`src/rtl/bcd_to_bin_if.sv`:
```
// Handshake and data bundle between a BCD-to-binary requester and the converter.
interface bcd_to_bin_if;
    logic        start;
    logic [39:0] bcd;
    logic        sign;
    logic [31:0] bin;
    logic        err;
    logic        done;
    logic        ready;

    modport master (
        output start, bcd, sign,
        input  bin, err, done, ready
    );

    modport slave (
        input  start, bcd, sign,
        output bin, err, done, ready
    );
endinterface

```
`src/rtl/bcd_to_bin.sv`:
```
// Sequential 10-digit signed BCD to 32-bit two's-complement converter.
// Uses reverse double dabble: 34 right shifts of {bcd_reg, acc_reg}, with
// every digit >= 8 reduced by 3 after each shift. Result is saturated to an
// error when a digit is invalid or the magnitude does not fit in 32 bits.
module bcd_to_bin (
    input  logic         clk,
    input  logic         rst,
    bcd_to_bin_if.slave  bus
);
    typedef enum logic [1:0] {
        READY  = 2'd0,
        DABBLE = 2'd1,
        FINISH = 2'd2
    } state_t;

    state_t      state_reg;
    state_t      state_next;
    logic [5:0]  count_reg;
    logic [39:0] bcd_reg;
    logic [33:0] acc_reg;
    logic        sign_reg;
    logic        bad_reg;
    logic [31:0] bin_reg;
    logic        err_reg;
    logic        done_reg;

    logic [39:0] bcd_shift;
    logic [39:0] bcd_adj;
    logic [9:0]  digit_bad;
    logic        ovf;

    assign bcd_shift = bcd_reg >> 1;

    // Per-digit correction after the shift and per-digit validity of the input.
    generate
        for (genvar gi = 0; gi < 10; gi++) begin : g_digit
            assign bcd_adj[4*gi +: 4] = (bcd_shift[4*gi +: 4] >= 4'd8)
                                      ? (bcd_shift[4*gi +: 4] - 4'd3)
                                      : bcd_shift[4*gi +: 4];
            assign digit_bad[gi] = (bus.bcd[4*gi +: 4] > 4'd9);
        end
    endgenerate

    // Negative results may reach 2^31; positive ones stop at 2^31-1.
    assign ovf = sign_reg ? (acc_reg > 34'd2147483648)
                          : (acc_reg > 34'd2147483647);

    // State register.
    always_ff @(posedge clk or posedge rst) begin
        if (rst) begin
            state_reg <= READY;
        end else begin
            state_reg <= state_next;
        end
    end

    // Next-state logic; the spare encoding falls back to READY.
    always_comb begin
        state_next = READY;
        case (state_reg)
            READY:   state_next = bus.start ? DABBLE : READY;
            DABBLE:  state_next = (count_reg == 6'd0) ? FINISH : DABBLE;
            FINISH:  state_next = READY;
            default: state_next = READY;
        endcase
    end

    // Output logic: ready only when idle and no request is being presented.
    always_comb begin
        bus.ready = (state_reg == READY) && !bus.start;
    end

    // Datapath: capture, shift/correct, and final sign/range handling.
    always_ff @(posedge clk or posedge rst) begin
        if (rst) begin
            count_reg <= 6'd0;
            bcd_reg   <= 40'd0;
            acc_reg   <= 34'd0;
            sign_reg  <= 1'b0;
            bad_reg   <= 1'b0;
            bin_reg   <= 32'd0;
            err_reg   <= 1'b0;
            done_reg  <= 1'b0;
        end else begin
            done_reg <= (state_reg == FINISH);
            case (state_reg)
                READY: begin
                    if (bus.start) begin
                        bcd_reg   <= bus.bcd;
                        acc_reg   <= 34'd0;
                        sign_reg  <= bus.sign;
                        bad_reg   <= |digit_bad;
                        count_reg <= 6'd33;
                    end
                end
                DABBLE: begin
                    bcd_reg   <= bcd_adj;
                    acc_reg   <= {bcd_reg[0], acc_reg[33:1]};
                    count_reg <= count_reg - 6'd1;
                end
                FINISH: begin
                    if (bad_reg || ovf) begin
                        bin_reg <= 32'd0;
                        err_reg <= 1'b1;
                    end else begin
                        bin_reg <= sign_reg ? (32'd0 - acc_reg[31:0]) : acc_reg[31:0];
                        err_reg <= 1'b0;
                    end
                end
                default: begin
                end
            endcase
        end
    end

    assign bus.bin  = bin_reg;
    assign bus.err  = err_reg;
    assign bus.done = done_reg;
endmodule

```
`src/flat_wrapper.sv`:
```
// flat-port wrapper written by rule: the top's interface ports become plain ports
module bcd_to_bin_flat 
  (clk, rst, bus_start, bus_bcd, bus_sign, bus_bin, bus_err, bus_done, bus_ready);
  bcd_to_bin_if bus_i ();
  input  logic clk;
  input  logic rst;
  input wire logic [$bits(bus_i.start)-1:0] bus_start;
  input wire logic [$bits(bus_i.bcd)-1:0] bus_bcd;
  input wire logic [$bits(bus_i.sign)-1:0] bus_sign;
  output wire logic [$bits(bus_i.bin)-1:0] bus_bin;
  output wire logic [$bits(bus_i.err)-1:0] bus_err;
  output wire logic [$bits(bus_i.done)-1:0] bus_done;
  output wire logic [$bits(bus_i.ready)-1:0] bus_ready;
  assign bus_i.start = bus_start;
  assign bus_i.bcd = bus_bcd;
  assign bus_i.sign = bus_sign;
  assign bus_bin = bus_i.bin;
  assign bus_err = bus_i.err;
  assign bus_done = bus_i.done;
  assign bus_ready = bus_i.ready;
  bcd_to_bin u_core (.clk(clk), .rst(rst), .bus(bus_i));
endmodule
```
`config.mk`:
```
export PLATFORM = asap7
export DESIGN_NAME = bcd_to_bin_flat
export DESIGN_NICKNAME = d
export VERILOG_FILES = /design/src/rtl/bcd_to_bin_if.sv /design/src/rtl/bcd_to_bin.sv /design/src/flat_wrapper.sv
export SDC_FILE = /design/constraint.sdc
export NUM_CORES = 1
export LEC_CHECK = 0
export CAP_MARGIN = 5
export CORE_AREA = 1 1 17 17.2
export CORNER = WC
export CTS_CLUSTER_DIAMETER = 30
export DETAILED_ROUTE_END_ITERATION = 10
export DIE_AREA = 0 0 18 18.2
export DONT_BUFFER_PORTS = 1
export GPL_ROUTABILITY_DRIVEN = 0
export PLACE_DENSITY_LB_ADDON = 0.05
export SLEW_MARGIN = 30
export SYNTH_ARGS = -nofsm -noshare
export SYNTH_HDL_FRONTEND = slang
export SYNTH_SLANG_ARGS = --single-unit
```
`constraint.sdc`:
```
# times in ps, capacitances in fF
create_clock -name clk -period 1457 [get_ports clk]
set_input_delay 72.85 -clock clk [delete_from_list [all_inputs] [get_ports clk]]
set_output_delay 72.85 -clock clk [all_outputs]
set_load 1 [all_outputs]
```
Yosys cells after proc, flatten, opt, wreduce, memory -nomap -nowiden. Index checks and enable logic that the tools add are counted.

Word-level logic and storage cells: 78. Bits in registers: 118.

Multiplexer cells: 23. Add/subtract/negate cells: 12. Reductions and logical operators: 9. Order comparisons: 22. Equal/unequal tests: 3.

Operators by type and width (number): case mux 40 bit (2 select lines) (1); case mux 34 bit (2 select lines) (1); 2-to-1 mux 32 bit (2); greater-than comparator 4 bit, second input constant (10); 2-to-1 mux 4 bit (10); 2-to-1 mux 40 bit (1); >= comparator 4 bit, second input constant (9); subtractor 4 x 2 -> 4 bit, second input constant (9); greater-than comparator 34 x 31 -> 1 bit, second input constant (1); greater-than comparator 34 x 32 -> 1 bit, second input constant (1); 2-to-1 mux 34 bit (1); subtractor 1 x 32 -> 32 bit, first input constant (1); case mux 6 bit (2 select lines) (1); OR reduction 10 bit (1); zero test 6 bit (1); 2-to-1 mux 6 bit (1); subtractor 6 x 1 -> 6 bit, second input constant (1); >= comparator 3 x 4 -> 1 bit, second input constant (1); case mux 2 bit (2 select lines) (1); AND reduction 2 bit (2); subtractor 3 x 2 -> 4 bit, second input constant (1); 2-to-1 mux 1 bit (3); == test 2 x 1 -> 1 bit, second input constant (1); == test 2 bit, second input constant (1); other kinds (7) (7).

Logic depth before layout (Yosys ltp). Gate-level depths: netlist (run 1).

Depth in word-level cells: 4. Mapped depth: 10. Depth with buffers taken out: 6.

Least setup slack after synthesis (run 1). OpenSTA, ideal clock, no wires.

Path type: register to register. From: reg u_core.acc_reg[19]. To: reg u_core.bin_reg[10], in the netlist u_core.bus.bin[10]. Setup slack: 971.0 ps. Path buffers: 3. Cell stages (with the launch flop): 9. Period minus slack after synthesis: 486.0 ps. Data required time: 1424.0 ps. Data arrival time: 453.0 ps. Setup time: 33.0 ps. Path through: DFFASRHQNx1 > AND4x2 > AND4x1 > AND5x2 > OA21x2 > BUFx6f > BUFx12f > AO32x1 > BUFx3.

Longest elaborated chain between the ends: 4. Elaborated cells on any way between the ends: 5.

RTL lines: start, declared (line bcd_to_bin.sv:20) `logic [33:0] acc_reg;`; start signal, assigned (line bcd_to_bin.sv:98) `acc_reg <= {bcd_reg[0], acc_reg[33:1]};`; greater-than comparator 34 x 31 -> 1 bit / greater-than comparator 34 x 32 -> 1 bit (equally long branches) (line bcd_to_bin.sv:46, bcd_to_bin.sv:45); 2-to-1 mux 1 bit (*) (line bcd_to_bin.sv:45) `assign ovf = sign_reg ? (acc_reg > 34'd2147483648)`; logical OR 1 bit (*) (line bcd_to_bin.sv:102) `if (bad_reg || ovf) begin`; 2-to-1 mux 32 bit (*) (line bcd_to_bin.sv:102); end signal, assigned (line bcd_to_bin.sv:106) `bin_reg <= sign_reg ? (32'd0 - acc_reg[31:0]) : acc_reg[31:0];`; end, declared (line bcd_to_bin.sv:23) `logic [31:0] bin_reg;`.

Mark *: on every way between the ends. The rest lies on a longest branch, timed or not. A chain may end at the register's enable or synchronous reset.

Worst setup path in the final report (run 1).
From: reg u_core.state_reg[1]. To: reg u_core.bin_reg[26], in the netlist u_core.bus.bin[26].

Longest elaborated chain between the ends: 1.

RTL lines: start, declared (line bcd_to_bin.sv:16) `state_t state_reg;`; start signal, assigned (line bcd_to_bin.sv:53) `state_reg <= state_next;`; == test 2 bit (line bcd_to_bin.sv:86) `case (state_reg)`.

No other way between the ends.

==> out/results.ini, run 1 <==
[run_status]
outcome = finished, final reports clean

[clocking]
clkLatencyLatePin_ps = 125
cts_buffers = 17
htreeDepth = 4
path_clk_slew_ps = 22
cts-root-buf = BUFx4
cts_tree = done
clock_sinks = 118
cts_buffer_depth = 2

[synthesis]
yosys.area.top_type = DFFASRHQNx1
syn_inst = 659
post-synth-top-count-cell = DFFASRHQNx1
synth_top_cell_area_share = 0.443
synth-seq-area-share = 0.443
yosysWarnings = 1
synth.distinct_cells = 42
synth_top_cells_by_count = 118 x DFFASRHQNx1, 63 x INVx1, 52 x BUFx2, 39 x NAND2x1, 37 x OAI22x1
synth-seq-cells = 118
syn-cell-area_um2 = 101
synth_flop_cell = DFFASRHQNx1
synth.avg_cell_area_um2 = 0.153
synthTopCellsByArea = DFFASRHQNx1 44%, OAI22x1 5.3%, XOR2x2 4.0%
ys_async_sr_fraction = 1.00

[power]
clockPowerShare = 0.159
pwr-share-seq = 0.255
switching_power_mw = 0.202
ir_drop_mv = 1.42
p_per_area_nw_per_um2 = 4450
netSwitchingFraction = 0.392
leakagePower_nw = 1150
power_frac_comb = 0.586
intPower_mw = 0.312

[sta]
tns_ps = 0
layout_setup_ws_ps = 803
tightest_slew_ps = 187
setup_viol = 0
rsz0062_at_grt = false
report.final.slew_viol_count = 0
hold_viol_final = 0
slew_headroom = 0.415
timing.fmax_mhz = 1530
final.period_utilization = 0.449
period_needed_ps = 654
clock_skew_ps = 8.78

[place]
portBuffers = 0
placed_cell_area_um2 = 105
hpwl_um = 1510
place_ws_ps = 793

[detailed_routing]
drc = 0
wl_per_cell_um = 2.36
routed-via-count = 6918
first_iter_violations = 173
drt-total-wl_um = 2210
first_pass_iters = 3
final_antenna_net_count = 0
viasPerCell = 7.40

[floorplanning]
die_y_um = 18.2
dieArea_um2 = 328
start_util = 0.398
core_um2 = 254
die_w_um = 18
ios = 79
num_rows = 59

[layout]
fin_area_um2 = 116
diodes = 0
nets = 848
largest_register_ffs = 40
drive_above_1_share = 0.293
area_delta_synth_final_pct = 14.6

[global_route]
grt_first_pass_wirelength_um = 3400
grt_pass1_vias = 6284
grt_max_degree = 44
overflow = 0
grt_usage = 0.0820

[worst_hold_path]
worstHoldStart = bus_bcd[35]
hold_path_depth = 4
holdPathEnd = u_core.bcd_reg[35]
hp-class = in -> reg

[worst_setup_path]
cp_cell_sequence = INVx2 -> NAND2x1 -> BUFx2 -> INVx1 -> AND4x1 -> OA21x2 -> AO32x1
cp.arrival_ps = 742
r2r_slack_ps = 803
path_delay_family = buffers and inverters
r2r-start = u_core.state_reg[1]
rr_endpoint = u_core.bus.bin[26]
rr_worst_depth = 7
path_class = reg -> reg
start_kind = register
max_stage_delay_ps = 159
crit_slowest_cell = DFFASRHQNx1
critPathBufInv = 3
required_ps = 1545
critical_path.endpoint_type = register
crit_fanout = 31

[job]
maxCapViolCount = 0

==> cell families after synthesis <==
group,after synthesis,synth area share
AOI/OAI and AO/OA,219,0.274
xor gates and xnor gates,35,0.0556
buffers and inverters,138,0.0891
DFF,118,0.443
other,1,0.000433
and+or+nand+nor,148,0.138
==> routing by layer <==
metal,global-route usage,wire (um),vias up
M7,0,0,-
M4,0.0301,177,57
M6,0,0,0
M5,0.0218,64,0
M3,0.167,1090,309
M2,0.183,871,4043
M1,-,-,2509
==> worst min-delay path, stage by stage <==
cell	delay, ps
BUFx2	23
NAND2x1	13
BUFx2	25
AOI22x1	14
==> power groups by stage <==
stage | clock, mW | sequential, mW | combinational (mW)
global placement | 0 | 0.132 | 0.290
detailed placement | 0 | 0.132 | 0.293
finish | 0.0817 | 0.131 | 0.302
global route | 0.0858 | 0.134 | 0.316
CTS | 0.0829 | 0.131 | 0.299
floorplan | 0 | 0.120 | 0.280
==> cells in the final DEF (no fill, tap or decap), types with 19 or more instances in the layout <==
cell and count:
BUFx2 70, INVx1 62, OAI22x1 37, OA21x2 25, AOI22x1 19, XOR2x2 25
DFFASRHQNx1 118, TIEHIx1 118, AND4x1 20, AO22x1 24, AND3x1 26, AO21x1 33
NAND2x1 39, OAI21x1 22
==> worst max path at each step <==
| stage | to | depth (start not counted) | slack (ps) | start |
|---|---|---|---|---|
| floorplan | u_core.acc_reg[0] | 1 | 826 | rst |
| global placement | u_core.bus.bin[27] | 7 | 802 | u_core.state_reg[0] |
| finish | u_core.bus.bin[26] | 7 | 803 | u_core.state_reg[1] |
| detailed placement | u_core.bus.bin[3] | 7 | 793 | u_core.state_reg[1] |
| global route | u_core.bus.bin[26] | 7 | 775 | u_core.state_reg[1] |
| CTS | u_core.bus.bin[13] | 7 | 789 | u_core.state_reg[1] |
==> timing repair <==
item,CTS,global route
hold buffers,56,7
hold endpoints to repair,82,8
setup buffers,0,0
endpoints found under the setup margin,0,0
==> stage by stage <==
stage | cells | hold WS, ps | utilization | power [mW]
floorplan | 776 | 79.1 | - | 0.400
global placement | 830 | 82.1 | 0.410 | 0.422
detailed placement | 836 | 83.2 | 0.416 | 0.426
CTS | 924 | 0.127 | 0.452 | 0.513
global route | 935 | 0.144 | 0.456 | 0.536
finish | 935 | 4.71 | 0.456 | 0.515
==> area by class of cell <==
type                       instances  area, um^2
timing repair buffer              83        7.33
fill                            1285         138
clock buffer                      22        4.17
tap                              118        3.44
clock inverter                    10       0.846
multi-input combinational        402        47.2
sequential                       118        44.7
inverter                          64        2.86
tie                              118        5.16
No activity file was read; power rests on OpenSTA's default activity.
==> inputs of run 2 (changes only) <==
--- a/config.mk
+++ b/config.mk
@@ -5,12 +5,13 @@
 export SDC_FILE = /design/constraint.sdc
 export NUM_CORES = 1
 export LEC_CHECK = 0
+export ABC_AREA = 1
 export CAP_MARGIN = 5
-export CORE_AREA = 1 1 17 17.2
+export CORE_AREA = 1 1 17.3 17.5
 export CORNER = WC
 export CTS_CLUSTER_DIAMETER = 30
 export DETAILED_ROUTE_END_ITERATION = 10
-export DIE_AREA = 0 0 18 18.2
+export DIE_AREA = 0 0 18.3 18.5
 export DONT_BUFFER_PORTS = 1
 export GPL_ROUTABILITY_DRIVEN = 0
 export PLACE_DENSITY_LB_ADDON = 0.05
==> constraint.sdc (replaced) <==
# times in ps, capacitances in fF
create_clock -name clk -period 680 [get_ports clk]
set_input_delay 34 -clock clk [delete_from_list [all_inputs] [get_ports clk]]
set_output_delay 34 -clock clk [all_outputs]
set_load 1 [all_outputs]
==> run 2 against run 1 <==
  * Sequential share of layout area is 3.0 points lower
  * First-iteration DRC count is 8.1% lower
  * Routed wire length is 0.14% higher
  * Clock power is 130% higher
  * Final cell count is 17% higher
  * Worst setup slack worse by 710 ps
  * Global-route usage is 0.11 points lower
  * Via count is 6.3% higher
  * Largest cell class unchanged
==> out/results.ini, run 2 <==
[synthesis]
synth.distinct_cells = 29
synth_top_cells_by_count = 118 x DFFASRHQNx1, 107 x INVx1, 63 x BUFx2, 63 x OAI21x1, 55 x NAND2x1
post-synth-top-count-cell = DFFASRHQNx1
ys_async_sr_fraction = 1.00
syn-cell-area_um2 = 104
synthTopCellsByArea = DFFASRHQNx1 43%, OAI21x1 7.1%, OAI22x1 5.6%
yosysWarnings = 1
syn_inst = 732
synth.avg_cell_area_um2 = 0.142
yosys.area.top_type = DFFASRHQNx1
synth_top_cell_area_share = 0.430
synth-seq-area-share = 0.430
synth_flop_cell = DFFASRHQNx1
synth-seq-cells = 118

[clocking]
ctsHoldBuffers = 141
cts_setup_buffers = 0
cts-root-buf = BUFx4
cts_resized = 0
clkLatencyLatePin_ps = 124
cts_tree = done
cts_buffers = 17
clock_sinks = 118
cts_buffer_depth = 2
path_clk_slew_ps = 21
htreeDepth = 4

[worst_setup_path]
cp.arrival_ps = 682
crit_fanout = 28
start_kind = register
path_class = reg -> reg
required_ps = 772
r2r_slack_ps = 90
critical_path.endpoint_type = register

[global_route]
grt_pass1_vias = 7130
grt_max_degree = 49
overflow = 0
grt_first_pass_wirelength_um = 3570
grt_usage = 0.0809

[sta]
clock_skew_ps = 7.67
setup_viol = 0
holdWs_ps = 0.358
report.final.slew_viol_count = 0
tightest_slew_ps = 183
period_needed_ps = 590
timing.fmax_mhz = 1690
final.period_utilization = 0.868
slew_headroom = 0.427
tns_ps = 0
rsz0062_at_grt = false
hold_viol_final = 0

[power]
netSwitchingFraction = 0.331
p_per_area_nw_per_um2 = 3330
intPower_mw = 0.279
clockPowerShare = 0.444
ir_drop_mv = 1.44
pwr-share-seq = 0.322
leakagePower_nw = 1530
switching_power_mw = 0.138
power_frac_comb = 0.235

[layout]
fin_area_um2 = 126
layout_commonest_cell = BUFx2
diodes = 0
final_cell_mix = 153 x BUFx2, 118 x DFFASRHQNx1, 118 x TIEHIx1
drive_above_1_share = 0.319
fin_cells = 1094
final_core_util = 0.477
area_delta_synth_final_pct = 20.8
largest_register_ffs = 40
nets = 1005

[detailed_routing]
drc = 0
drt-total-wl_um = 2210
viasPerCell = 6.72
first_pass_iters = 3
first_iter_violations = 159
wl_per_cell_um = 2.02
routed-via-count = 7351
final_antenna_net_count = 0

[floorplanning]
ios = 79
num_rows = 60
core_um2 = 263
die_w_um = 18.3
die_y_um = 18.5
dieArea_um2 = 339
start_util = 0.395

[place]
hpwl_um = 1540
portBuffers = 0
place_inst = 913
placed_cell_area_um2 = 109

[worst_hold_path]
hp-class = in -> reg

[run_status]
outcome = finished, final reports clean

[job]
maxCapViolCount = 0

## run 2: per-layer routing
layer	track usage	up-vias	routed length [um]
M5	0.0224	0	64
M2	0.170	4205	829
M7	0	-	0
M4	0.0190	62	124
M1	-	2789	-
M6	0	0	0
M3	0.181	295	1190
## run 2: worst paths after layout
path                                          start             endpoint  cells past startpoint
worst max-delay path            u_core.state_reg[0]   u_core.bcd_reg[31]                     10
worst min-delay path                      bus_start  u_core.state_reg[0]                      4
worst max register to register  u_core.state_reg[0]   u_core.bcd_reg[31]                     10
worst min register to register   u_core.bus.bin[15]   u_core.bus.bin[15]                      1
max in group asynchronous                       rst   u_core.acc_reg[16]                      6
min in group asynchronous                       rst    u_core.bcd_reg[2]                      5
## run 2: logic make-up after synthesis
kind of cell              after synthesis  synth area share
xor gates and xnor gates               32            0.0494
buffers and inverters                 184             0.105
other                                   1          0.000421
DFF                                   118             0.430
AOI/OAI and AO/OA                     259             0.288
and+or+nand+nor                       138             0.127
## run 2: per-stage QoR
stage	worst slack (ps)	total power, mW
after global placement	149	0.228
after global routing	74.7	0.434
after floorplan	87.8	0.229
after detailed placement	142	0.229
final	89.7	0.418
after CTS	108	0.421
## run 2: worst max-delay path: stages (launching register included)
cell and delay (ps):
DFFASRHQNx1 86, BUFx2 103, NOR2x1 67, BUFx2 63, BUFx6f 43, BUFx10 46
NAND2x1 19, AO32x1 38, BUFx2 29, OA21x2 30, BUFx2 26
## run 2: area by class of cell
| type | instances | area (um^2) |
|---|---|---|
| Clock inverter | 8 | 0.714 |
| Inverter | 111 | 5.00 |
| Fill cell | 1403 | 138 |
| Tie cell | 118 | 5.16 |
| Clock buffer | 24 | 4.61 |
| Timing Repair Buffer | 166 | 13.6 |
| Multi-Input combinational cell | 429 | 48.3 |
| Sequential cell | 118 | 44.7 |
| Tap cell | 120 | 3.50 |
## run 2: power by group through the flow
stage	clock [mW]	sequential [mW]	combinational [mW]
after floorplan	0	0.136	0.0937
after global placement	0	0.137	0.0914
after detailed placement	0	0.137	0.0923
after CTS	0.188	0.135	0.0986
after global routing	0.194	0.136	0.104
final	0.186	0.135	0.0982
==> inputs of run 3 (changes only) <==
--- a/config.mk
+++ b/config.mk
@@ -15,6 +15,7 @@
 export DONT_BUFFER_PORTS = 1
 export GPL_ROUTABILITY_DRIVEN = 0
 export PLACE_DENSITY_LB_ADDON = 0.05
+export REMOVE_ABC_BUFFERS = 1
 export SLEW_MARGIN = 30
 export SYNTH_ARGS = -nofsm -noshare
 export SYNTH_HDL_FRONTEND = slang
==> run 3 against run 2 <==
  * Combinational power fell by 1%
  * Clock power barely moved
  * Utilization fell by 0.30 points
  * Worst setup slack improved by 41 ps
  * Routed wire length fell by 4.6%
  * Sequential power barely moved
  * Critical endpoint is now u_core.bcd_reg[24]
  * Largest power group unchanged
  * Final cell count fell by 0.37%
  * Count of clock-buffer cells in the layout did not move
  * Via count fell by 0.97%
  * Critical path depth fell by 3
  * Power fell by 0.22%
  * Non-clock buffer count fell by 4
==> out/results.ini, run 3 (synthesis gave the netlist of run 2 again) <==
[power]
leakagePower_nw = 1510
ir_drop_mv = 1.37
power_mw = 0.418
p_per_area_nw_per_um2 = 3350

[global_route]
grt_usage = 0.0779
grt_pass1_vias = 7034
grt_max_degree = 49
grt_first_pass_wirelength_um = 3460
overflow = 0

[detailed_routing]
wl_m4_um = 132
drc = 0
first_pass_iters = 4
wl_per_cell_um = 1.93
viasPerCell = 6.68
dr.max_layer_used = M5
final_antenna_net_count = 0
routed-via-count = 7280
wl_m3_um = 1090
drt-total-wl_um = 2110
first_iter_violations = 183
route.layer.m2.wl_um = 845

[clocking]
cts_setup_buffers = 0
cts_buffer_depth = 2
cts_buffers = 17
cts_tree = done
cts-root-buf = BUFx4
ctsHoldBuffers = 140
htreeDepth = 4
path_clk_slew_ps = 21
clock_sinks = 118
clkLatencyLatePin_ps = 122

[sta]
report.final.slew_viol_count = 0
period_needed_ps = 549
setup_viol = 0
hold_viol_final = 0
clock_skew_ps = 7.88
tns_ps = 0
timing.fmax_mhz = 1820
tightest_slew_ps = 203
slew_headroom = 0.367
final.period_utilization = 0.808
layout_setup_ws_ps = 131
rsz0062_at_grt = false

[worst_hold_path]
hp-class = in -> async

[worst_setup_path]
required_ps = 769
critical_path.endpoint_type = register
cp.arrival_ps = 638
path_class = reg -> reg
start_kind = register
crit_fanout = 16

[place]
place_ws_ps = 140
hpwl_um = 1480
placed_cell_area_um2 = 109
place_inst = 914
portBuffers = 0

[floorplanning]
die_y_um = 18.5
core_um2 = 263
ios = 79
num_rows = 60
die_w_um = 18.3
dieArea_um2 = 339
start_util = 0.395

[layout]
fin_cells = 1090
largest_register_ffs = 40
drive_above_1_share = 0.316
diodes = 0
fin_area_um2 = 125
layout_commonest_cell = BUFx2
final_cell_mix = 155 x BUFx2, 118 x DFFASRHQNx1, 118 x TIEHIx1
nets = 1001
area_delta_synth_final_pct = 20.0

[run_status]
outcome = finished, final reports clean

[job]
maxCapViolCount = 0

[run 3: area by class of cell]
| cell class | count | area, um^2 |
|---|---|---|
| inverters | 111 | 5.00 |
| tie cells | 118 | 5.16 |
| flip-flops and latches | 118 | 44.7 |
| clock buffers | 24 | 4.64 |
| well taps | 120 | 3.50 |
| fillers | 1419 | 139 |
| clock inverters | 8 | 0.700 |
| multi-input cells | 429 | 48.3 |
| repair buffers | 162 | 12.8 |
[run 3: worst paths after layout]
check / from / endpoint / depth (start not counted) / slack (ps)
max: u_core.state_reg[0] / u_core.bcd_reg[24] / 7 / 131
min: rst / u_core.bus.bin[0] / 5 / 1
max reg2reg: u_core.state_reg[0] / u_core.bcd_reg[24] / 7 / 131
min reg2reg: u_core.bus.bin[8] / u_core.bus.bin[8] / 1 / 82
max in group asynchronous: rst / u_core.bcd_reg[36] / 6 / 569
min in group clk: bus_bcd[34] / u_core.bad_reg / 4 / 3
[run 3: critical path, cell delays in order, from the launching register on]
cell and delay, ps:
DFFASRHQNx1 145, AND3x1 66, NOR2x2 71, BUFx2 93, OA21x2 49, BUFx2 26, AO22x1 29, BUFx2 27
[run 3: per-stage QoR]
step | hold WS [ps] | utilization
floorplan | 44.6 | -
global placement | 44.3 | 0.410
detailed placement | 44.7 | 0.413
CTS | 0.0536 | 0.472
global route | 1.33 | 0.474
finish | 1.22 | 0.474
[run 3: power breakdown]
group / switching, mW / total [mW] / leakage (nW) / internal, mW
clock: 0.0711 / 0.186 / 106 / 0.114
sequential: 0.0160 / 0.135 / 229 / 0.119
combinational: 0.0495 / 0.0970 / 1170 / 0.0463
[run 3: routing by layer]
metal,global-route usage,vias to the layer above
M1,-,2781
M2,0.175,4150
M3,0.167,306
M4,0.0211,43
M5,0.0163,0
M6,0,0
M7,0,-
